This run uses the IHP SG13G2 PDK with a modified .lib file. The gates' delay, capacitance and power values were changed, so the results differ from those of the original IHP SG13G2. The other PDK files (.lef, .gds, wire RC) are unchanged.

File: config.mk
export PLATFORM = ihp-sg13g2
export DESIGN_NAME = box_position_ctrl
export DESIGN_NICKNAME = d
export VERILOG_FILES = /design/src/rtl/vga_pkg.sv /design/src/rtl/axis_step.sv /design/src/rtl/box_position_ctrl.sv
export SDC_FILE = /design/constraint.sdc
export NUM_CORES = 1
export LEC_CHECK = 0
export BUFFER_PORTS_ARGS = -buffer_cell sg13g2_buf_2
export CAP_MARGIN = 20
export CORE_MARGIN = 25
export CORE_UTILIZATION = 30
export DETAILED_ROUTE_END_ITERATION = 8
export GPL_ROUTABILITY_DRIVEN = 0
export LIB_FILES = /design/modified/sg13g2_stdcell_typ_1p20V_25C.lib
export PLACE_DENSITY_LB_ADDON = 0.12
export RECOVER_POWER = 25
export SKIP_LAST_GASP = 1
export SYNTH_ARGS = -nofsm -noshare
export SYNTH_HDL_FRONTEND = slang
export SYNTH_SLANG_ARGS = --single-unit
File: constraint.sdc
create_clock -name CLK -period 1.35 [get_ports CLK]
set_input_delay 0.2025 -clock CLK [delete_from_list [all_inputs] [get_ports CLK]]
set_output_delay 0.2025 -clock CLK [all_outputs]
set_load 0.05 [all_outputs]
File: src/rtl/vga_pkg.sv
// ============================================================================
// Module  : vga_pkg
// Purpose : Shared VGA screen constants, coordinate width and the
//           position-controller FSM encoding.
// Revision: 1.0 - initial release
// ============================================================================
`default_nettype none

package vga_pkg;

  localparam int SCREEN_W = 640;
  localparam int SCREEN_H = 480;
  localparam int COORD_W  = 10;
  localparam int STATE_W  = 2;

  localparam logic [1:0] S_ACTIVE = 2'd0;
  localparam logic [1:0] S_STEP   = 2'd1;
  localparam logic [1:0] S_HOLD   = 2'd2;

endpackage

`default_nettype wire

File: src/rtl/axis_step.sv
// ============================================================================
// Module  : axis_step
// Purpose : Next coordinate along one axis. Out-of-range moves clamp, or wrap
//           when BOX_POSITION_CTRL_WRAP_EN is defined.
// Revision: 1.0 - initial release
// ============================================================================
`default_nettype none

module axis_step
  import vga_pkg::*;
#(
  parameter int STEP = 2,
  parameter int LIM  = 576
) (
  input  logic [COORD_W-1:0] i_v,
  input  logic               i_dec,
  input  logic               i_inc,
  output logic [COORD_W-1:0] o_v_next,
  output logic               o_changed
);

`ifdef BOX_POSITION_CTRL_WRAP_EN
  localparam logic WRAP = 1'b1;
`else
  localparam logic WRAP = 1'b0;
`endif

  localparam logic [COORD_W:0] STEP_X = (COORD_W + 1)'(STEP);
  localparam logic [COORD_W:0] LIM_X  = (COORD_W + 1)'(LIM);

  logic [COORD_W:0] v_ext;
  logic [COORD_W:0] sum;
  logic [COORD_W:0] diff;
  logic [COORD_W:0] v_next_x;

  // One extra bit so that both underflow and overflow past LIM are visible.
  always_comb begin
    v_ext    = {1'b0, i_v};
    sum      = v_ext + STEP_X;
    diff     = v_ext - STEP_X;
    v_next_x = v_ext;
    if (i_dec) begin
      if (v_ext < STEP_X) v_next_x = WRAP ? LIM_X : '0;
      else                v_next_x = diff;
    end else if (i_inc) begin
      if (sum > LIM_X) v_next_x = WRAP ? '0 : LIM_X;
      else             v_next_x = sum;
    end
    o_v_next  = v_next_x[COORD_W-1:0];
    o_changed = (v_next_x != v_ext);
  end

endmodule

`default_nettype wire

File: src/rtl/box_position_ctrl.sv
// ============================================================================
// Module  : box_position_ctrl
// Purpose : Moves the on-screen rectangle by STEP once per FRAME_DIV vertical
//           blanks; BOX_POSITION_CTRL_WRAP_EN selects wrap instead of clamp.
// Revision: 1.0 - initial release
// ============================================================================
`default_nettype none

module box_position_ctrl #(
  parameter int SCREEN_W  = 640,
  parameter int SCREEN_H  = 480,
  parameter int BOX_W     = 64,
  parameter int BOX_H     = 64,
  parameter int STEP      = 2,
  parameter int FRAME_DIV = 1,
  parameter int INIT_X    = 288,
  parameter int INIT_Y    = 208
) (
  input  logic                        CLK,
  input  logic                        RST,
  input  logic                        up,
  input  logic                        down,
  input  logic                        left,
  input  logic                        right,
  input  logic                        vnotactive,
  output logic [vga_pkg::COORD_W-1:0] topX,
  output logic [vga_pkg::COORD_W-1:0] topY,
  output logic [vga_pkg::COORD_W-1:0] endX,
  output logic [vga_pkg::COORD_W-1:0] endY,
  output logic                        moved
);

  import vga_pkg::*;

  localparam int FCNT_W = (FRAME_DIV > 1) ? $clog2(FRAME_DIV) : 1;
  localparam logic [FCNT_W-1:0]  FCNT_LAST = FCNT_W'(FRAME_DIV - 1);
  localparam logic [COORD_W-1:0] X0        = COORD_W'(INIT_X);
  localparam logic [COORD_W-1:0] Y0        = COORD_W'(INIT_Y);
  localparam logic [COORD_W-1:0] BOX_W_M1  = COORD_W'(BOX_W - 1);
  localparam logic [COORD_W-1:0] BOX_H_M1  = COORD_W'(BOX_H - 1);

  // Button vector order: {up, down, left, right}; all active-low.
  logic [3:0]         btn_meta_q, btn_meta_d;
  logic [3:0]         btn_sync_q, btn_sync_d;
  logic               vna_q, vna_d;
  logic [STATE_W-1:0] state_q, state_d;
  logic [FCNT_W-1:0]  fcnt_q, fcnt_d;
  logic [COORD_W-1:0] x_q, x_d;
  logic [COORD_W-1:0] y_q, y_d;
  logic [COORD_W-1:0] end_x_q, end_x_d;
  logic [COORD_W-1:0] end_y_q, end_y_d;
  logic               moved_q, moved_d;

  logic               blank_start;
  logic [COORD_W-1:0] x_next, y_next;
  logic               x_chg, y_chg;

  assign blank_start = vnotactive & ~vna_q;

  axis_step #(
    .STEP (STEP),
    .LIM  (SCREEN_W - BOX_W)
  ) u_axis_x (
    .i_v       (x_q),
    .i_dec     (~btn_sync_q[1]),
    .i_inc     (~btn_sync_q[0]),
    .o_v_next  (x_next),
    .o_changed (x_chg)
  );

  axis_step #(
    .STEP (STEP),
    .LIM  (SCREEN_H - BOX_H)
  ) u_axis_y (
    .i_v       (y_q),
    .i_dec     (~btn_sync_q[3]),
    .i_inc     (~btn_sync_q[2]),
    .o_v_next  (y_next),
    .o_changed (y_chg)
  );

  always_comb begin
    btn_meta_d = {up, down, left, right};
    btn_sync_d = btn_meta_q;
    vna_d      = vnotactive;
    state_d    = state_q;
    fcnt_d     = fcnt_q;
    x_d        = x_q;
    y_d        = y_q;
    end_x_d    = end_x_q;
    end_y_d    = end_y_q;
    moved_d    = 1'b0;
    case (state_q)
      S_ACTIVE: begin
        if (blank_start) begin
          if (fcnt_q == FCNT_LAST) begin
            fcnt_d  = '0;
            state_d = S_STEP;
          end else begin
            fcnt_d  = fcnt_q + FCNT_W'(1);
            state_d = S_HOLD;
          end
        end
      end
      S_STEP: begin
        x_d     = x_next;
        y_d     = y_next;
        end_x_d = x_next + BOX_W_M1;
        end_y_d = y_next + BOX_H_M1;
        moved_d = x_chg | y_chg;
        state_d = S_HOLD;
      end
      S_HOLD: begin
        if (!vnotactive) state_d = S_ACTIVE;
      end
      default: state_d = S_ACTIVE;
    endcase
  end

  // vna_q resets high so a reset released mid-blank cannot trigger a step.
  always_ff @(posedge CLK or posedge RST) begin
    if (RST) begin
      btn_meta_q <= 4'hF;
      btn_sync_q <= 4'hF;
      vna_q      <= 1'b1;
      state_q    <= S_ACTIVE;
      fcnt_q     <= '0;
      x_q        <= X0;
      y_q        <= Y0;
      end_x_q    <= X0 + BOX_W_M1;
      end_y_q    <= Y0 + BOX_H_M1;
      moved_q    <= 1'b0;
    end else begin
      btn_meta_q <= btn_meta_d;
      btn_sync_q <= btn_sync_d;
      vna_q      <= vna_d;
      state_q    <= state_d;
      fcnt_q     <= fcnt_d;
      x_q        <= x_d;
      y_q        <= y_d;
      end_x_q    <= end_x_d;
      end_y_q    <= end_y_d;
      moved_q    <= moved_d;
    end
  end

  assign topX  = x_q;
  assign topY  = y_q;
  assign endX  = end_x_q;
  assign endY  = end_y_q;
  assign moved = moved_q;

endmodule

`default_nettype wire
File: ihp-sg13g2_excerpts/config.mk
# From ihp-sg13g2/config.mk (excerpt)
# A value set with ?= is a default, which the design's own settings replace.
export DONT_USE_CELLS += \
sg13g2_lgcp_1 \
sg13g2_sighold \
sg13g2_slgcp_1 \
sg13g2_dfrbp_2
export IO_PLACER_V ?= Metal2
export IO_PLACER_H ?= Metal3
export CORE_MARGIN ?= 17.5
export PLACE_DENSITY ?= 0.65
export MIN_ROUTING_LAYER    ?= Metal2
export MAX_ROUTING_LAYER    ?= Metal5
File: ihp-sg13g2_excerpts/tech.lef
# From ihp-sg13g2/lef/sg13g2_tech.lef (excerpt)
LAYER Metal2
  TYPE ROUTING ;
  DIRECTION VERTICAL ;
  PITCH 0.48 ;
  WIDTH 0.20 ;
END Metal2
LAYER Metal3
  TYPE ROUTING ;
  DIRECTION HORIZONTAL ;
  PITCH 0.42 ;
  WIDTH 0.20 ;
END Metal3
LAYER Metal4
  TYPE ROUTING ;
  DIRECTION VERTICAL ;
  PITCH 0.48 ;
  WIDTH 0.20 ;
END Metal4
LAYER Metal5
  TYPE ROUTING ;
  DIRECTION HORIZONTAL ;
  PITCH 0.42 ;
  WIDTH 0.20 ;
END Metal5
# From ihp-sg13g2/lef/sg13g2_stdcell.lef (excerpt)
SITE CoreSite
  CLASS CORE ;
  SIZE 0.48 BY 3.78 ;
END CoreSite
File: ihp-sg13g2_excerpts/setRC.tcl
# From ihp-sg13g2/setRC.tcl (excerpt)
# Resistance in kohm and capacitance in pF, per um of wire. Final timing uses extracted values instead.
set_layer_rc -layer Metal2 -resistance 2.53519E-03 -capacitance 1.69121E-04
set_layer_rc -layer Metal3 -resistance 1.54329E-03 -capacitance 1.82832E-04
set_layer_rc -layer Metal4 -resistance 6.31424E-04 -capacitance 1.66454E-04
set_layer_rc -layer Metal5 -resistance 6.84051E-04 -capacitance 8.57431E-05
set_wire_rc -signal -resistance 2.07259E-03 -capacitance 1.73072E-04
set_wire_rc -clock -resistance 2.48603E-03 -capacitance 1.44812E-04
File: ihp-sg13g2_excerpts/modified/cells.lib
/* modified .lib: these are not the original PDK's values */
/* Excerpt of the modified library that the flow read. Cells: for some kinds of gate, the type with
   the most instances after synthesis of run 1. It also covers part of the worst setup path after
   synthesis of run 1. Some of that path's arcs have their delay table, with only the index points
   near the path's slews and loads. Of an arc's conditions, only those that set its delay on the
   path are kept. Further tables are examples, with their first few index points only. Everything
   else is left out. */
/* /design/modified/sg13g2_stdcell_typ_1p20V_25C.lib (modified) */
library (sg13g2_stdcell_typ_1p20V_25C) {
  delay_model : table_lookup;
  capacitive_load_unit (1,pf);
  leakage_power_unit : "1pW";
  time_unit : "1ns";
  voltage_unit : "1V";
  nom_voltage : 1.2;
  power_lut_template (POWER_7x7ds1) {
    variable_1 : input_transition_time;
    variable_2 : total_output_net_capacitance;
  }
  lu_table_template (TIMING_DELAY_7x7ds1) {
    variable_1 : input_net_transition;
    variable_2 : total_output_net_capacitance;
  }
  power_lut_template (passive_POWER_7x1ds1) {
    variable_1 : input_transition_time;
  }
  cell (sg13g2_a21oi_1) {
    area : 9.072;
    cell_leakage_power : 74.41;
    pin (Y) {
      direction : "output";
      function : "!((A1*A2)+B1)";
    }
    pin (A1) {
      direction : "input";
      capacitance : 0.00304406;
    }
    pin (A2) {
      direction : "input";
      capacitance : 0.00307998;
    }
    pin (B1) {
      direction : "input";
      capacitance : 0.00290707;
    }
  }
  cell (sg13g2_a221oi_1) {
    area : 14.5152;
    pin (Y) {
      direction : "output";
      function : "!((A1*A2)+(B1*B2)+C1)";
      timing () {
        related_pin : "A2";
        timing_sense : negative_unate;
        timing_type : combinational;
        when : "(A1 * B1 * !B2 * !C1)";
        cell_rise (TIMING_DELAY_7x7ds1) {
          index_1 ("0.0186, 0.0966");
          index_2 ("0.001, 0.0234");
          values ( \
            "0.0794761, 0.213247", \
            "0.099755, 0.234368" \
          );
        }
      }
    }
    pin (A1) {
      direction : "input";
      capacitance : 0.00299622;
    }
    pin (A2) {
      direction : "input";
      capacitance : 0.00303249;
    }
    pin (B1) {
      direction : "input";
      capacitance : 0.00295378;
    }
    pin (B2) {
      direction : "input";
      capacitance : 0.0030508;
    }
    pin (C1) {
      direction : "input";
      capacitance : 0.00288446;
    }
  }
  cell (sg13g2_and2_1) {
    area : 9.072;
    cell_leakage_power : 67.4289;
    pin (X) {
      direction : "output";
      function : "(A*B)";
    }
    pin (A) {
      direction : "input";
      capacitance : 0.00246628;
    }
    pin (B) {
      direction : "input";
      capacitance : 0.00246004;
    }
  }
  cell (sg13g2_and4_1) {
    area : 14.5152;
    pin (X) {
      direction : "output";
      function : "(A*B*C*D)";
      timing () {
        related_pin : "C";
        timing_sense : positive_unate;
        timing_type : combinational;
        cell_rise (TIMING_DELAY_7x7ds1) {
          index_1 ("0.0186, 0.0966, 0.174");
          index_2 ("0.001, 0.0234");
          values ( \
            "0.111255, 0.179491", \
            "0.134468, 0.202941", \
            "0.15216, 0.221575" \
          );
        }
      }
    }
    pin (A) {
      direction : "input";
      capacitance : 0.00229868;
    }
    pin (B) {
      direction : "input";
      capacitance : 0.00242092;
    }
    pin (C) {
      direction : "input";
      capacitance : 0.00241645;
    }
    pin (D) {
      direction : "input";
      capacitance : 0.00242418;
    }
  }
  cell (sg13g2_buf_1) {
    area : 7.2576;
    cell_leakage_power : 56.2617;
    pin (X) {
      direction : "output";
      function : "A";
    }
    pin (A) {
      direction : "input";
      capacitance : 0.00289714;
    }
  }
  cell (sg13g2_buf_8) {
    area : 23.5872;
    pin (X) {
      direction : "output";
      function : "A";
      timing () {
        related_pin : "A";
        timing_sense : positive_unate;
        timing_type : combinational;
        cell_rise (TIMING_DELAY_7x7ds1) {
          index_1 ("0.0966, 0.174, 0.3294");
          index_2 ("0.001, 0.1872");
          values ( \
            "0.0805635, 0.144218", \
            "0.101717, 0.16706", \
            "0.132306, 0.201487" \
          );
        }
      }
    }
    pin (A) {
      direction : "input";
      capacitance : 0.0109642;
    }
  }
  cell (sg13g2_dfrbpq_1) {
    area : 48.9888;
    cell_leakage_power : 229.732;
    pin (Q) {
      direction : "output";
      function : "IQ";
      timing () {
        related_pin : "CLK";
        timing_sense : non_unate;
        timing_type : rising_edge;
        cell_rise (TIMING_DELAY_7x7ds1) {
          index_1 ("0.0186, 0.0966");
          index_2 ("0.039, 0.0648");
          values ( \
            "0.203951, 0.259291", \
            "0.233413, 0.288477" \
          );
        }
      }
    }
    pin (CLK) {
      direction : "input";
      capacitance : 0.00296356;
      internal_power () {
        rise_power (passive_POWER_7x1ds1) {
          index_1 ("0.0186, 0.0966, 0.174");
          values ( \
            "0.00994212, 0.00959445, 0.00961821" \
          );
        }
      }
    }
    pin (D) {
      direction : "input";
      capacitance : 0.00151899;
    }
    pin (RESET_B) {
      direction : "input";
      capacitance : 0.00544273;
    }
    ff (IQ,IQN) {
      clear : "RESET_B'";
      clocked_on : "CLK";
      next_state : "D";
    }
  }
  cell (sg13g2_inv_1) {
    area : 5.4432;
    cell_leakage_power : 59.853;
    pin (Y) {
      direction : "output";
      function : "!(A)";
      timing () {
        related_pin : "A";
        timing_sense : negative_unate;
        timing_type : combinational;
        cell_rise (TIMING_DELAY_7x7ds1) {
          index_1 ("0.0186, 0.0966, 0.174");
          index_2 ("0.001, 0.0234");
          values ( \
            "0.0220042, 0.0908397", \
            "0.0426217, 0.136296", \
            "0.0529215, 0.172302" \
          );
        }
      }
    }
    pin (A) {
      direction : "input";
      capacitance : 0.00387106;
    }
  }
  cell (sg13g2_mux2_1) {
    area : 18.144;
    cell_leakage_power : 197.071;
    pin (X) {
      direction : "output";
      function : "(!S*A0)+(S*A1)";
      timing () {
        related_pin : "A0";
        timing_sense : positive_unate;
        timing_type : combinational;
        cell_rise (TIMING_DELAY_7x7ds1) {
          index_1 ("0.0186, 0.0966, 0.174");
          index_2 ("0.001, 0.0234");
          values ( \
            "0.074652, 0.141382", \
            "0.108209, 0.175254", \
            "0.131045, 0.198933" \
          );
        }
      }
    }
    pin (A0) {
      direction : "input";
      capacitance : 0.00347569;
    }
    pin (A1) {
      direction : "input";
      capacitance : 0.00360576;
    }
    pin (S) {
      direction : "input";
      capacitance : 0.00631289;
    }
  }
  cell (sg13g2_nand2_1) {
    area : 7.2576;
    cell_leakage_power : 38.1854;
    pin (Y) {
      direction : "output";
      function : "!(A*B)";
      timing () {
        related_pin : "B";
        timing_sense : negative_unate;
        timing_type : combinational;
        cell_fall (TIMING_DELAY_7x7ds1) {
          index_1 ("0.0186, 0.0966");
          index_2 ("0.001, 0.0234");
          values ( \
            "0.0333079, 0.121766", \
            "0.0567097, 0.156807" \
          );
        }
      }
      internal_power () {
        related_pin : "B";
        rise_power (POWER_7x7ds1) {
          index_1 ("0.0186, 0.0966");
          index_2 ("0.001, 0.0234, 0.039");
          values ( \
            "0.00191815, 0.00206323, 0.00203896", \
            "0.00176814, 0.00192937, 0.00193448" \
          );
        }
      }
    }
    pin (A) {
      direction : "input";
      capacitance : 0.00268391;
    }
    pin (B) {
      direction : "input";
      capacitance : 0.00276965;
    }
  }
  cell (sg13g2_nor2_1) {
    area : 7.2576;
    cell_leakage_power : 76.2896;
    pin (Y) {
      direction : "output";
      function : "!(A+B)";
      timing () {
        related_pin : "A";
        timing_sense : negative_unate;
        timing_type : combinational;
        cell_rise (TIMING_DELAY_7x7ds1) {
          index_1 ("0.0186, 0.0966, 0.174");
          index_2 ("0.001, 0.0234");
          values ( \
            "0.0293635, 0.121042", \
            "0.0459274, 0.142828", \
            "0.0549276, 0.161837" \
          );
        }
      }
    }
    pin (A) {
      direction : "input";
      capacitance : 0.00340556;
    }
    pin (B) {
      direction : "input";
      capacitance : 0.00326935;
    }
  }
  cell (sg13g2_o21ai_1) {
    area : 9.072;
    cell_leakage_power : 67.1192;
    pin (Y) {
      direction : "output";
      function : "!((A1+A2)*B1)";
      timing () {
        related_pin : "A2";
        timing_sense : negative_unate;
        timing_type : combinational;
        cell_rise (TIMING_DELAY_7x7ds1) {
          index_1 ("0.0186, 0.0966, 0.174");
          index_2 ("0.001, 0.0234");
          values ( \
            "0.0421083, 0.155782", \
            "0.0632861, 0.181434", \
            "0.0781502, 0.206492" \
          );
        }
      }
      internal_power () {
        related_pin : "B1";
        rise_power (POWER_7x7ds1) {
          index_1 ("0.0186, 0.0966, 0.174");
          index_2 ("0.001, 0.0234, 0.039");
          values ( \
            "0.0022785, 0.00296946, 0.0029592", \
            "0.00207216, 0.00265191, 0.00270434", \
            "0.00227165, 0.00245729, 0.00264074" \
          );
        }
      }
    }
    pin (A1) {
      direction : "input";
      capacitance : 0.00451788;
    }
    pin (A2) {
      direction : "input";
      capacitance : 0.0044764;
    }
    pin (B1) {
      direction : "input";
      capacitance : 0.0043009;
    }
  }
  cell (sg13g2_or2_1) {
    area : 9.072;
    cell_leakage_power : 76.9797;
    pin (X) {
      direction : "output";
      function : "(A+B)";
      timing () {
        related_pin : "A";
        timing_sense : positive_unate;
        timing_type : combinational;
        cell_rise (TIMING_DELAY_7x7ds1) {
          index_1 ("0.0186, 0.0966, 0.174");
          index_2 ("0.001, 0.0234");
          values ( \
            "0.0434024, 0.0942026", \
            "0.0720184, 0.123222", \
            "0.0904727, 0.142345" \
          );
        }
      }
    }
    pin (A) {
      direction : "input";
      capacitance : 0.00286375;
    }
    pin (B) {
      direction : "input";
      capacitance : 0.00266466;
    }
  }
  cell (sg13g2_xnor2_1) {
    area : 14.5152;
    cell_leakage_power : 171.395;
    pin (Y) {
      direction : "output";
      function : "!(A^B)";
    }
    pin (A) {
      direction : "input";
      capacitance : 0.00624019;
    }
    pin (B) {
      direction : "input";
      capacitance : 0.00564802;
    }
  }
  cell (sg13g2_xor2_1) {
    area : 14.5152;
    pin (X) {
      direction : "output";
      function : "(A^B)";
      timing () {
        related_pin : "B";
        timing_sense : positive_unate;
        timing_type : combinational;
        when : "!A";
        cell_fall (TIMING_DELAY_7x7ds1) {
          index_1 ("0.0186, 0.0966, 0.174");
          index_2 ("0.001, 0.0234");
          values ( \
            "0.063962, 0.112082", \
            "0.0886206, 0.137882", \
            "0.105412, 0.155913" \
          );
        }
      }
    }
    pin (A) {
      direction : "input";
      capacitance : 0.00637725;
    }
    pin (B) {
      direction : "input";
      capacitance : 0.00570053;
    }
  }
}
Results with the modified .lib:
# Use of the excerpt's cells after synthesis of run 1
# cell_type n area_um2
set synth_cell_usage {}
lappend synth_cell_usage {o21ai_1 55 499.0}
lappend synth_cell_usage {dfrbpq_1 52 2547.4}
lappend synth_cell_usage {nand2_1 52 377.4}
lappend synth_cell_usage {inv_1 39 212.3}
lappend synth_cell_usage {a21oi_1 29 263.1}
lappend synth_cell_usage {nor2_1 23 166.9}
lappend synth_cell_usage {buf_1 16 116.1}
lappend synth_cell_usage {a221oi_1 15 217.7}
lappend synth_cell_usage {xnor2_1 10 145.2}
lappend synth_cell_usage {mux2_1 8 145.2}
lappend synth_cell_usage {buf_8 7 165.1}
lappend synth_cell_usage {or2_1 6 54.4}
lappend synth_cell_usage {and2_1 5 45.4}
lappend synth_cell_usage {xor2_1 3 43.5}
lappend synth_cell_usage {and4_1 2 29.0}
lappend synth_cell_usage {{other types (26)} 135 1572.6}
lappend synth_cell_usage {{all cells} 457 6600.3}

# Worst setup path after synthesis of run 1, arc by arc
# OpenSTA, ideal clock, no wires.
dict set report synth_launch {
  kind {reg-to-reg}
  launch_clock_arrival_ns 0.0000
}
# cell_type arc edge_in_out in_slew_ns output_load_pF cell_delay_ns out_arrival_ns
set synth_path_arcs {}
lappend synth_path_arcs {dfrbpq_1 CLK->Q rise->rise 0.0000 0.0612 0.2445 0.2445}
lappend synth_path_arcs {buf_8 A->X rise->rise 0.1959 0.0322 0.1171 0.3616}
lappend synth_path_arcs {and4_1 C->X rise->rise 0.0322 0.0118 0.1484 0.5099}
lappend synth_path_arcs {nand4_1 C->Y rise->fall 0.0619 0.0033 0.1063 0.6162}
lappend synth_path_arcs {buf_2 A->X fall->fall 0.1025 0.0128 0.0992 0.7155}
lappend synth_path_arcs {nand2_1 B->Y fall->rise 0.0304 0.0173 0.0749 0.7903}
lappend synth_path_arcs {a22oi_1 A1->Y rise->fall 0.0801 0.0056 0.0609 0.8512}
lappend synth_path_arcs {a221oi_1 A2->Y fall->rise 0.0456 0.0034 0.1009 0.9521}
lappend synth_path_arcs {buf_2 A->X rise->rise 0.0764 0.0175 0.0941 1.0462}
lappend synth_path_arcs {nand2_1 B->Y rise->fall 0.0421 0.0056 0.0593 1.1055}
lappend synth_path_arcs {xor2_1 B->X fall->fall 0.0477 0.0042 0.0802 1.1857}
lappend synth_path_arcs {o21ai_1 A2->Y fall->rise 0.0404 0.0015 0.0506 1.2363}
dict set report synth_capture {
  t_arrival_ns 1.2363
  required_ns 1.2552
  path_slack_ns 0.0189
}

Results with the modified .lib:
==> results.py, run 1 <==
metrics = {
    "run_status": {
        "status": "complete, no violations",
    },
    "floorplan": {
        "core_um2": 21240,
        "die_h_um": 198.3,
        "initial_core_util_pct": 31.08,
        "fp-row-count": 38,
        "die_x_um": 198.3,
        "tap_cells": 0,
        "dieArea_um2": 39330,
        "boundaryPins": 48,
    },
    "sta": {
        "finalSetupViolCount": 0,
        "fmax_ghz": 0.7850,
        "slew_headroom_pct": 89.36,
        "fin_crit_sh_pct": 94.36,
        "fin_skew_ps": 3.317,
        "drv_fanout": 0,
        "drv_slew": 0,
        "period_minus_slack_ps": 1274,
        "worst_slack_ps": 76.16,
        "tightest_slew_ps": 266.8,
        "final-hold-violation-count": 0,
        "whs_ps": 132.3,
    },
    "power_and_ir_drop": {
        "p_comb_share_pct": 50.2,
        "ir_drop_mv": 11.54,
        "p_clk_share_pct": 12.3,
        "power.leakage_nw": 768.8,
        "switching_power_mw": 3.125,
        "p_int_mw": 4.152,
        "finalPower_mw": 7.278,
        "cellPowerDensity_nw_per_um2": 973.8,
        "swShare_pct": 42.94,
        "p_seq_share_pct": 37.5,
    },
    "hold_path": {
        "min_path_type": "input pin to flop",
    },
    "logic_synthesis": {
        "synthCells": 457,
        "seq_area_frac_synth_pct": 38.60,
        "synth-seq-cells": 52,
        "synth_area_um2": 6601,
        "yosys_warnings": 1,
        "yosysUniqueCellTypes": 41,
        "synthesis.nets": 464,
        "syn_area_per_cell_um2": 14.44,
    },
    "run": {
        "cap_violations": 0,
    },
    "placed_design": {
        "dp_hpwl_mm": 12.66,
        "dp_slack_ps": 22.98,
        "placed_area_um2": 7176,
        "port_buffers": 47,
    },
    "drt": {
        "wl_per_cell_um": 27.68,
        "drtIter0Drc": 291,
        "wl_mm": 15.72,
        "avgViaCountPerCell": 6.340,
        "dr.pass1.iters": 5,
        "drcViolationCount": 0,
        "drtAntennaViolNets": 0,
        "vias": 3601,
    },
    "clock_network": {
        "tritoncts": "done",
        "clk_pin_slew_worst_paths_ps": 30,
        "cts_buffers": 9,
        "clockRootBuffer": "buf_8",
        "htreeDepth": 3,
        "cts_buffer_depth": 2,
        "cts_hold_buf": 0,
        "clk_latency_ps": 160,
        "numClockSinks": 52,
    },
    "setup_path": {
        "critPathCaptureType": "flop",
        "path_max_fanout": 5,
        "critPathRequiredTime_ps": 1420,
        "cp_data_arrival_time_ps": 1340,
        "worst-setup-path-type": "flop to flop",
        "worstSetupStartpointType": "flop",
    },
    "global_route": {
        "grt_pass1_wl_mm": 24.56,
        "grtUsageTotal_pct": 5.466,
        "antenna_found_initial": 0,
        "grt_pass1_vias": 3654,
        "grt_max_degree": 9,
        "grt_overflow": 0,
    },
    "layout": {
        "layout.nets": 573,
        "postLayoutCoreUtil_pct": 35.19,
        "final_common_cell": "buf_1",
        "drive_above_1_share_pct": 15.49,
        "area_growth_pct": 13.22,
        "fin_area_um2": 7474,
        "diodes": 0,
        "final_cell_mix": "buf_1, buf_2, o21ai_1",
    },
}
## metal layers
metal   up-vias  routed length [um]  global-route usage [%]
Metal2     1650                8233                   13.96
Metal5        -                   0                       0
Metal4        0                 627                 0.07908
Metal3       99                6861                   8.435
Metal1     1852                   -                       -
## power groups by stage
| stage | combinational (mW) | sequential (mW) | clock, mW |
|---|---|---|---|
| final | 3.65 | 2.73 | 0.894 |
| after global routing | 4.02 | 2.78 | 0.988 |
| after floorplan | 2.45 | 3.02 | 0 |
| after global placement | 3.66 | 2.73 | 0 |
| after CTS | 3.64 | 2.72 | 0.928 |
| after detailed placement | 3.63 | 2.74 | 0 |
## flip-flops by register name, summed over array words and instances (netlist names)
signal / cells
endX: 10
topX: 10
state_q: 2
btn_meta_q: 4
btn_sync_q: 4
topY: 10
endY: 10
moved: 1
vna_q: 1
## cells in the mapped netlist
cell type / instances / area [um^2]
buf_4: 12 / 174.2
nor2b_2: 1 / 12.70
nand3b_1: 1 / 12.70
buf_1: 16 / 116.1
and3_1: 4 / 50.80
nand2_1: 52 / 377.4
nand2b_1: 13 / 117.9
nor2_1: 23 / 166.9
buf_2: 6 / 54.43
a21oi_1: 29 / 263.1
nand3_1: 15 / 136.1
inv_1: 39 / 212.3
nor4_1: 7 / 76.20
nand2_2: 1 / 10.89
mux4_1: 2 / 76.20
nor4_2: 2 / 43.55
nor2_2: 2 / 21.77
a21o_2: 1 / 14.52
or2_1: 6 / 54.43
or4_1: 1 / 14.52
dfrbpq_1: 52 / 2547
and2_1: 5 / 45.36
o21ai_1: 55 / 499.0
inv_2: 1 / 7.258
or2_2: 2 / 21.77
xnor2_1: 10 / 145.2
xor2_1: 3 / 43.55
nor3_1: 6 / 54.43
or3_2: 1 / 14.52
a221oi_1: 15 / 217.7
a22oi_1: 12 / 130.2
and4_1: 2 / 29.03
or3_1: 3 / 38.10
mux2_2: 1 / 19.96
nor2b_1: 9 / 81.65
mux2_1: 8 / 145.2
a21oi_2: 1 / 14.52
buf_8: 7 / 165.1
nand4_1: 13 / 141.5
nor3_2: 1 / 16.33
a21o_1: 17 / 215.9
## final timing paths
kind,from,to,slack [ps],cells after the start
min in group asynchronous,RST,topX[4],400,2
max,topY[1],endY[8],80,11
min,left,btn_meta_q[1],130,2
min reg2reg,btn_meta_q[0],btn_sync_q[0],150,0
max reg2reg,topY[1],endY[8],80,11
max in group asynchronous,RST,endY[3],450,4
## cell type report
cell class                 count  area [um^2]
fill                        1444        13760
multi-input combinational    324         3335
sequential                    52         2553
inverter                      40        221.4
clock buffer                  13        248.6
timing repair buffer         139         1116
## worst max-delay path, stage by stage (launching register included)
cell	delay [ps]
dfrbpq_1	180
and2_1	100
buf_2	90
nand4_1	160
mux2_1	160
o21ai_1	90
o21ai_1	90
a221oi_1	80
buf_2	100
buf_1	60
a21oi_1	40
a22oi_1	40
## stage by stage
step	instances	TNS [ps]
4_1_cts	562	0
3_5_place_dp	549	0
6_report	568	0
3_3_place_gp	549	0
2_1_floorplan	457	0
5_1_grt	568	-26.13
## repair_timing
item	4_1_cts	5_1_grt
setup buffers	0	6
resized for setup	0	8
endpoints found under the setup margin	0	13
## cell families after synthesis
logic type                count (synthesis)  share of synthesized area, %
AOI/OAI and AO/OA                       130                         20.53
xor gates and xnor gates                 13                         2.859
buffers and inverters                    81                         11.05
DFF                                      52                         38.60
muxes                                    11                         3.656
and+or+nand+nor                         170                         23.31
Note: power is estimated with default switching activity, not from simulation.
==> inputs of run 2 (changes only) <==
--- a/config.mk
+++ b/config.mk
@@ -8,11 +8,11 @@
 export BUFFER_PORTS_ARGS = -buffer_cell sg13g2_buf_2
 export CAP_MARGIN = 20
 export CORE_MARGIN = 25
-export CORE_UTILIZATION = 30
+export CORE_UTILIZATION = 52
 export DETAILED_ROUTE_END_ITERATION = 8
 export GPL_ROUTABILITY_DRIVEN = 0
 export LIB_FILES = /design/modified/sg13g2_stdcell_typ_1p20V_25C.lib
-export PLACE_DENSITY_LB_ADDON = 0.12
+export PLACE_DENSITY = 0.76
 export RECOVER_POWER = 25
 export SKIP_LAST_GASP = 1
 export SYNTH_ARGS = -nofsm -noshare
Results with the modified .lib:
==> run 2 against run 1 <==
First-iteration DRC count shrank 7.2%. Core utilization is 25 points higher. Via count is 4.0% higher. Largest power group unchanged. Total power decreased by 3.2%.
==> results.py, run 2 (synthesis gave the netlist of run 1 again) <==
metrics = {
    "layout": {
        "fin_cells": 565,
        "multiInputGateArea_um2": 3371,
        "drive_above_1_share_pct": 16.99,
        "diodes": 0,
        "final_cell_mix": "buf_1, buf_2, o21ai_1",
        "area_growth_pct": 12.15,
        "register_area_um2": 2560,
        "final_common_cell": "buf_1",
        "postLayoutCoreUtil_pct": 60.38,
        "final.fill_count": 685,
        "layout.nets": 570,
    },
    "drt": {
        "dr.pass1.iters": 5,
        "avgViaCountPerCell": 6.630,
        "drtAntennaViolNets": 0,
        "vias": 3746,
        "wl_per_cell_um": 26.04,
        "wl_mm": 14.71,
        "drtIter0Drc": 270,
        "drcViolationCount": 0,
    },
    "sta": {
        "drv_slew": 0,
        "final-hold-violation-count": 0,
        "fin_skew_ps": 9.178,
        "period_minus_slack_ps": 1296,
        "finalSetupViolCount": 0,
        "fin_crit_sh_pct": 95.97,
        "whs_ps": 79.02,
        "tightest_slew_ps": 319.4,
        "worst_slack_ps": 54.45,
        "rsz0062_at_grt": "yes",
        "drv_fanout": 0,
        "slew_headroom_pct": 87.26,
        "fin_setup_tns_ps": 0,
        "fmax_ghz": 0.7719,
    },
    "setup_path": {
        "worst-setup-path-type": "flop to flop",
        "r2r_start": "topX[3]",
        "critPathRequiredTime_ps": 1470,
        "crit_path_start": "topX[3]",
        "critPathCaptureType": "flop",
        "cp_data_arrival_time_ps": 1410,
        "path_max_fanout": 5,
        "worstSetupStartpointType": "flop",
    },
    "run": {
        "cap_violations": 0,
    },
    "global_route": {
        "grt_pass1_wl_mm": 22.90,
        "grt_pass1_vias": 3540,
        "grt_overflow": 0,
        "use_metal2_pct": 19.59,
        "busiest_layer": "Metal2",
        "grtUsageTotal_pct": 7.472,
        "grt_max_degree": 9,
        "grt.metal3_usage_pct": 11.00,
        "antenna_found_initial": 0,
        "metal4_usage_pct": 0.3445,
    },
    "placed_design": {
        "dp_hpwl_mm": 11.46,
        "dp_cells": 537,
        "port_buffers": 47,
        "dp_slack_ps": 36.14,
    },
    "floorplan": {
        "boundaryPins": 48,
        "fp-row-count": 29,
        "core_um2": 12260,
        "tap_cells": 0,
        "die_h_um": 162.7,
        "die_x_um": 162.7,
        "dieArea_um2": 26460,
        "initial_core_util_pct": 53.84,
    },
    "clock_network": {
        "cts_buffers": 9,
        "tritoncts": "done",
        "numClockSinks": 52,
        "clk_pin_slew_worst_paths_ps": 50,
        "clockRootBuffer": "buf_4",
        "cts_buffer_depth": 2,
        "htreeDepth": 3,
        "clk_latency_ps": 220,
    },
    "power_and_ir_drop": {
        "swShare_pct": 44.13,
        "cellPowerDensity_nw_per_um2": 951.5,
        "switching_power_mw": 3.108,
        "p_seq_share_pct": 38.7,
        "ir_drop_mv": 10.84,
        "p_comb_share_pct": 52.3,
        "power.leakage_nw": 273.2,
        "p_int_mw": 3.935,
        "p_clk_share_pct": 9.0,
    },
    "hold_path": {
        "min_path_type": "input pin to flop",
        "hp-start": "down",
    },
    "run_status": {
        "status": "complete, no violations",
    },
}
run 2: cell count changes in the layout (fill, tap and decap cells not counted), moves of 4 or more:
cell,previous run,this run
buf_8,9,0
buf_4,1,9
dfrbpq_1,49,45
dfrbpq_2,3,7
run 2: per-stage QoR:
stage	cell area (um^2)	total power, mW
final	7403	7.044
after global routing	7403	7.476
after CTS	7250	6.907
after detailed placement	7083	6.262
after global placement	7083	6.189
after floorplan	6603	5.473
run 2: final timing paths:
| path | endpoint | slack, ps | cells past startpoint |
|---|---|---|---|
| setup / recovery | endX[5] | 50 | 10 |
| hold / removal | btn_meta_q[2] | 80 | 2 |
| setup reg to reg | endX[5] | 50 | 10 |
| hold reg to reg | btn_sync_q[1] | 150 | 0 |
| max in group asynchronous | endY[0] | 550 | 4 |
| min in group asynchronous | topX[2] | 310 | 2 |
run 2: worst max-delay path, cell delays in order (launching register included):
cell and delay (ps):
dfrbpq_1 180, and4_1 160, nand4_1 160, buf_1 110
nand2b_1 80, a221oi_1 80, a221oi_1 90, buf_2 120
nand2_1 70, xor2_1 90, o21ai_1 70
run 2: power by group through the flow:
stage	Combinational [mW]	Sequential (mW)	Clock [mW]
detailed placement	3.54	2.72	0
global placement	3.48	2.71	0
global route	3.98	2.78	0.716
floorplan	2.45	3.02	0
finish	3.68	2.72	0.636
CTS	3.55	2.70	0.651
run 2: layer usage:
metal | up-vias | wire length (um)
Metal1 | 1843 | -
Metal2 | 1680 | 7332
Metal3 | 219 | 6187
Metal4 | 4 | 1166
Metal5 | - | 25
run 2: final cells by class:
type                       count  share of cell area, %
multi-input combinational    324                  45.54
sequential                    52                  34.58
timing repair buffer         136                  14.63
inverter                      40                  2.990
clock buffer                  13                  2.255
run 2: repair_timing:
| action | in CTS | in global routing |
|---|---|---|
| setup endpoints to repair | 0 | 13 |
| resized for setup | 0 | 19 |
| hold buffers | 0 | 0 |
| setup buffers | 0 | 15 |
==> inputs of run 3 (changes only) <==
--- a/config.mk
+++ b/config.mk
@@ -12,8 +12,8 @@
 export DETAILED_ROUTE_END_ITERATION = 8
 export GPL_ROUTABILITY_DRIVEN = 0
 export LIB_FILES = /design/modified/sg13g2_stdcell_typ_1p20V_25C.lib
-export PLACE_DENSITY = 0.76
-export RECOVER_POWER = 25
+export PLACE_DENSITY_LB_ADDON = 0.05
+export RECOVER_POWER = 50
 export SKIP_LAST_GASP = 1
 export SYNTH_ARGS = -nofsm -noshare
 export SYNTH_HDL_FRONTEND = slang
Results with the modified .lib:
==> run 3 against run 2 <==
Register-to-register slack barely moved. Hold slack got worse by 3.4 ps. Worst setup slack improved by 2.6 ps. Maximum frequency rose by 0.20%. First-iteration DRC count rose by 26%. Critical path depth did not move. Highest routed layer is now Metal4. Total power fell by 0.80%. Global-route usage rose by 0.12 points. Wire length rose by 0.80%. Core utilization rose by 0.31 points. Cell area rose by 0.51%. Sequential power barely moved. Critical endpoint is now endX[9].
==> results.py, run 3 (synthesis gave the netlist of run 1 again) <==
metrics = {
    "run_status": {
        "status": "complete, no violations",
    },
    "sta": {
        "slew_headroom_pct": 88.63,
        "tightest_slew_ps": 285.1,
        "period_minus_slack_ps": 1293,
        "fin_setup_tns_ps": 0,
        "whs_ps": 75.58,
        "drv_fanout": 0,
        "rsz0062_at_grt": "yes",
        "finalSetupViolCount": 0,
        "final-hold-violation-count": 0,
        "fin_skew_ps": 7.567,
        "fmax_ghz": 0.7734,
        "fin_crit_sh_pct": 95.77,
        "drv_slew": 0,
    },
    "drt": {
        "dr_wl_metal3_mm": 6.135,
        "drtIter0Drc": 339,
        "wl_per_cell_um": 25.88,
        "drtAntennaViolNets": 0,
        "dr.pass1.iters": 4,
        "wl_mm": 14.83,
        "avgViaCountPerCell": 6.360,
        "vias": 3644,
        "drcViolationCount": 0,
        "routed-wl-metal4_um": 857,
        "wl_metal2_mm": 7.837,
    },
    "clock_network": {
        "numClockSinks": 52,
        "clk_latency_ps": 220,
        "htreeDepth": 3,
        "cts_buffers": 9,
        "clk_pin_slew_worst_paths_ps": 50,
        "cts_buffer_depth": 2,
        "clockRootBuffer": "buf_4",
        "tritoncts": "done",
        "cts_hold_buf": 0,
    },
    "power_and_ir_drop": {
        "cellPowerDensity_nw_per_um2": 939.1,
        "p_seq_share_pct": 39.2,
        "power.leakage_nw": 269.3,
        "p_comb_share_pct": 51.8,
        "swShare_pct": 43.82,
        "finalPower_mw": 6.988,
        "p_clk_share_pct": 9.1,
        "ir_drop_mv": 15.71,
        "p_int_mw": 3.925,
        "switching_power_mw": 3.062,
    },
    "placed_design": {
        "port_buffers": 47,
        "dp_cells": 544,
        "placed_area_um2": 7114,
        "dp_hpwl_mm": 11.71,
    },
    "setup_path": {
        "path_max_fanout": 5,
        "rrSetupSlack_ps": 60,
        "worst-setup-path-type": "flop to flop",
        "cp_data_arrival_time_ps": 1420,
        "critPathRequiredTime_ps": 1480,
        "critPathCaptureType": "flop",
        "worstSetupStartpointType": "flop",
    },
    "floorplan": {
        "fp-row-count": 29,
        "die_h_um": 162.7,
        "boundaryPins": 48,
        "die_x_um": 162.7,
        "tap_cells": 0,
        "dieArea_um2": 26460,
        "core_um2": 12260,
        "initial_core_util_pct": 53.84,
    },
    "layout": {
        "area_growth_pct": 12.73,
        "drive_above_1_share_pct": 15.88,
        "fin_cells": 573,
        "final_common_cell": "buf_1",
        "fin_area_um2": 7441,
        "layout.nets": 578,
        "final.fill_count": 701,
        "diodes": 0,
        "final_cell_mix": "buf_1, o21ai_1, nand2_1",
    },
    "run": {
        "cap_violations": 0,
    },
    "global_route": {
        "grt_pass1_wl_mm": 22.85,
        "antenna_found_initial": 0,
        "grt_pass1_vias": 3484,
        "grtUsageTotal_pct": 7.589,
        "grt_max_degree": 9,
        "grt_overflow": 0,
    },
    "hold_path": {
        "min_path_type": "input pin to flop",
    },
}
run 3: changes by cell type in the layout (fill, tap and decap cells not counted):
cell and delta:
and2_1 -1, and2_2 +1, buf_1 +17, buf_2 -9, dfrbpq_1 -5, dfrbpq_2 +5, nor2_1 +1, nor2_2 -1
nor4_1 +1, nor4_2 -1
run 3: metal layers:
metal,vias up,global-route usage [%],share of wire [%]
Metal5,-,0,0
Metal4,0,0.2756,5.8
Metal3,139,11.00,41
Metal2,1648,20.19,53
Metal1,1857,-,-
run 3: power groups by stage:
| stage | sequential, mW | combinational (mW) | clock, mW |
|---|---|---|---|
| floorplan | 3.02 | 2.45 | 0 |
| global placement | 2.72 | 3.52 | 0 |
| detailed placement | 2.73 | 3.54 | 0 |
| CTS | 2.71 | 3.56 | 0.643 |
| global route | 2.78 | 3.94 | 0.709 |
| finish | 2.74 | 3.62 | 0.635 |
run 3: layout make-up:
class | count | area [um^2] | share of cell area, %
Multi-Input combinational cell | 324 | 3358 | 45.14
Sequential cell | 52 | 2569 | 34.53
Timing Repair Buffer | 144 | 1125 | 15.12
Inverter | 40 | 221.4 | 2.975
Clock buffer | 13 | 166.9 | 2.243
run 3: timing repair:
item | in CTS | in global routing
pin swaps | 0 | 18
resized for setup | 1 | 23
endpoints found under the setup margin | 3 | 12
setup buffers | 0 | 16
cloned | 0 | 0
run 3: stage by stage:
stage | util [%] | setup slack [ps]
final | 60.69 | 57.05
after global routing | 60.69 | -27.17
after CTS | 59.42 | 22.08
after detailed placement | 58.03 | -14.12
after global placement | 58.03 | -12.11
after floorplan | - | 18.88
run 3: final timing paths:
path                       cells after the start       endpoint     startpoint
setup / recovery                              10        endX[9]  btn_sync_q[0]
setup reg to reg                              10        endX[9]  btn_sync_q[0]
max in group asynchronous                      4        endY[3]            RST
min in group asynchronous                      2        endX[7]            RST
hold reg to reg                                0  btn_sync_q[3]  btn_meta_q[3]
hold / removal                                 2  btn_meta_q[0]          right
run 3: worst max-delay path, stage by stage, from the launching register on:
cell,delay (ps)
dfrbpq_2,170
and4_1,140
nand4_1,170
buf_2,110
nand2b_1,80
a221oi_1,70
a221oi_1,120
buf_2,120
a21oi_1,70
xnor2_1,90
o21ai_1,60
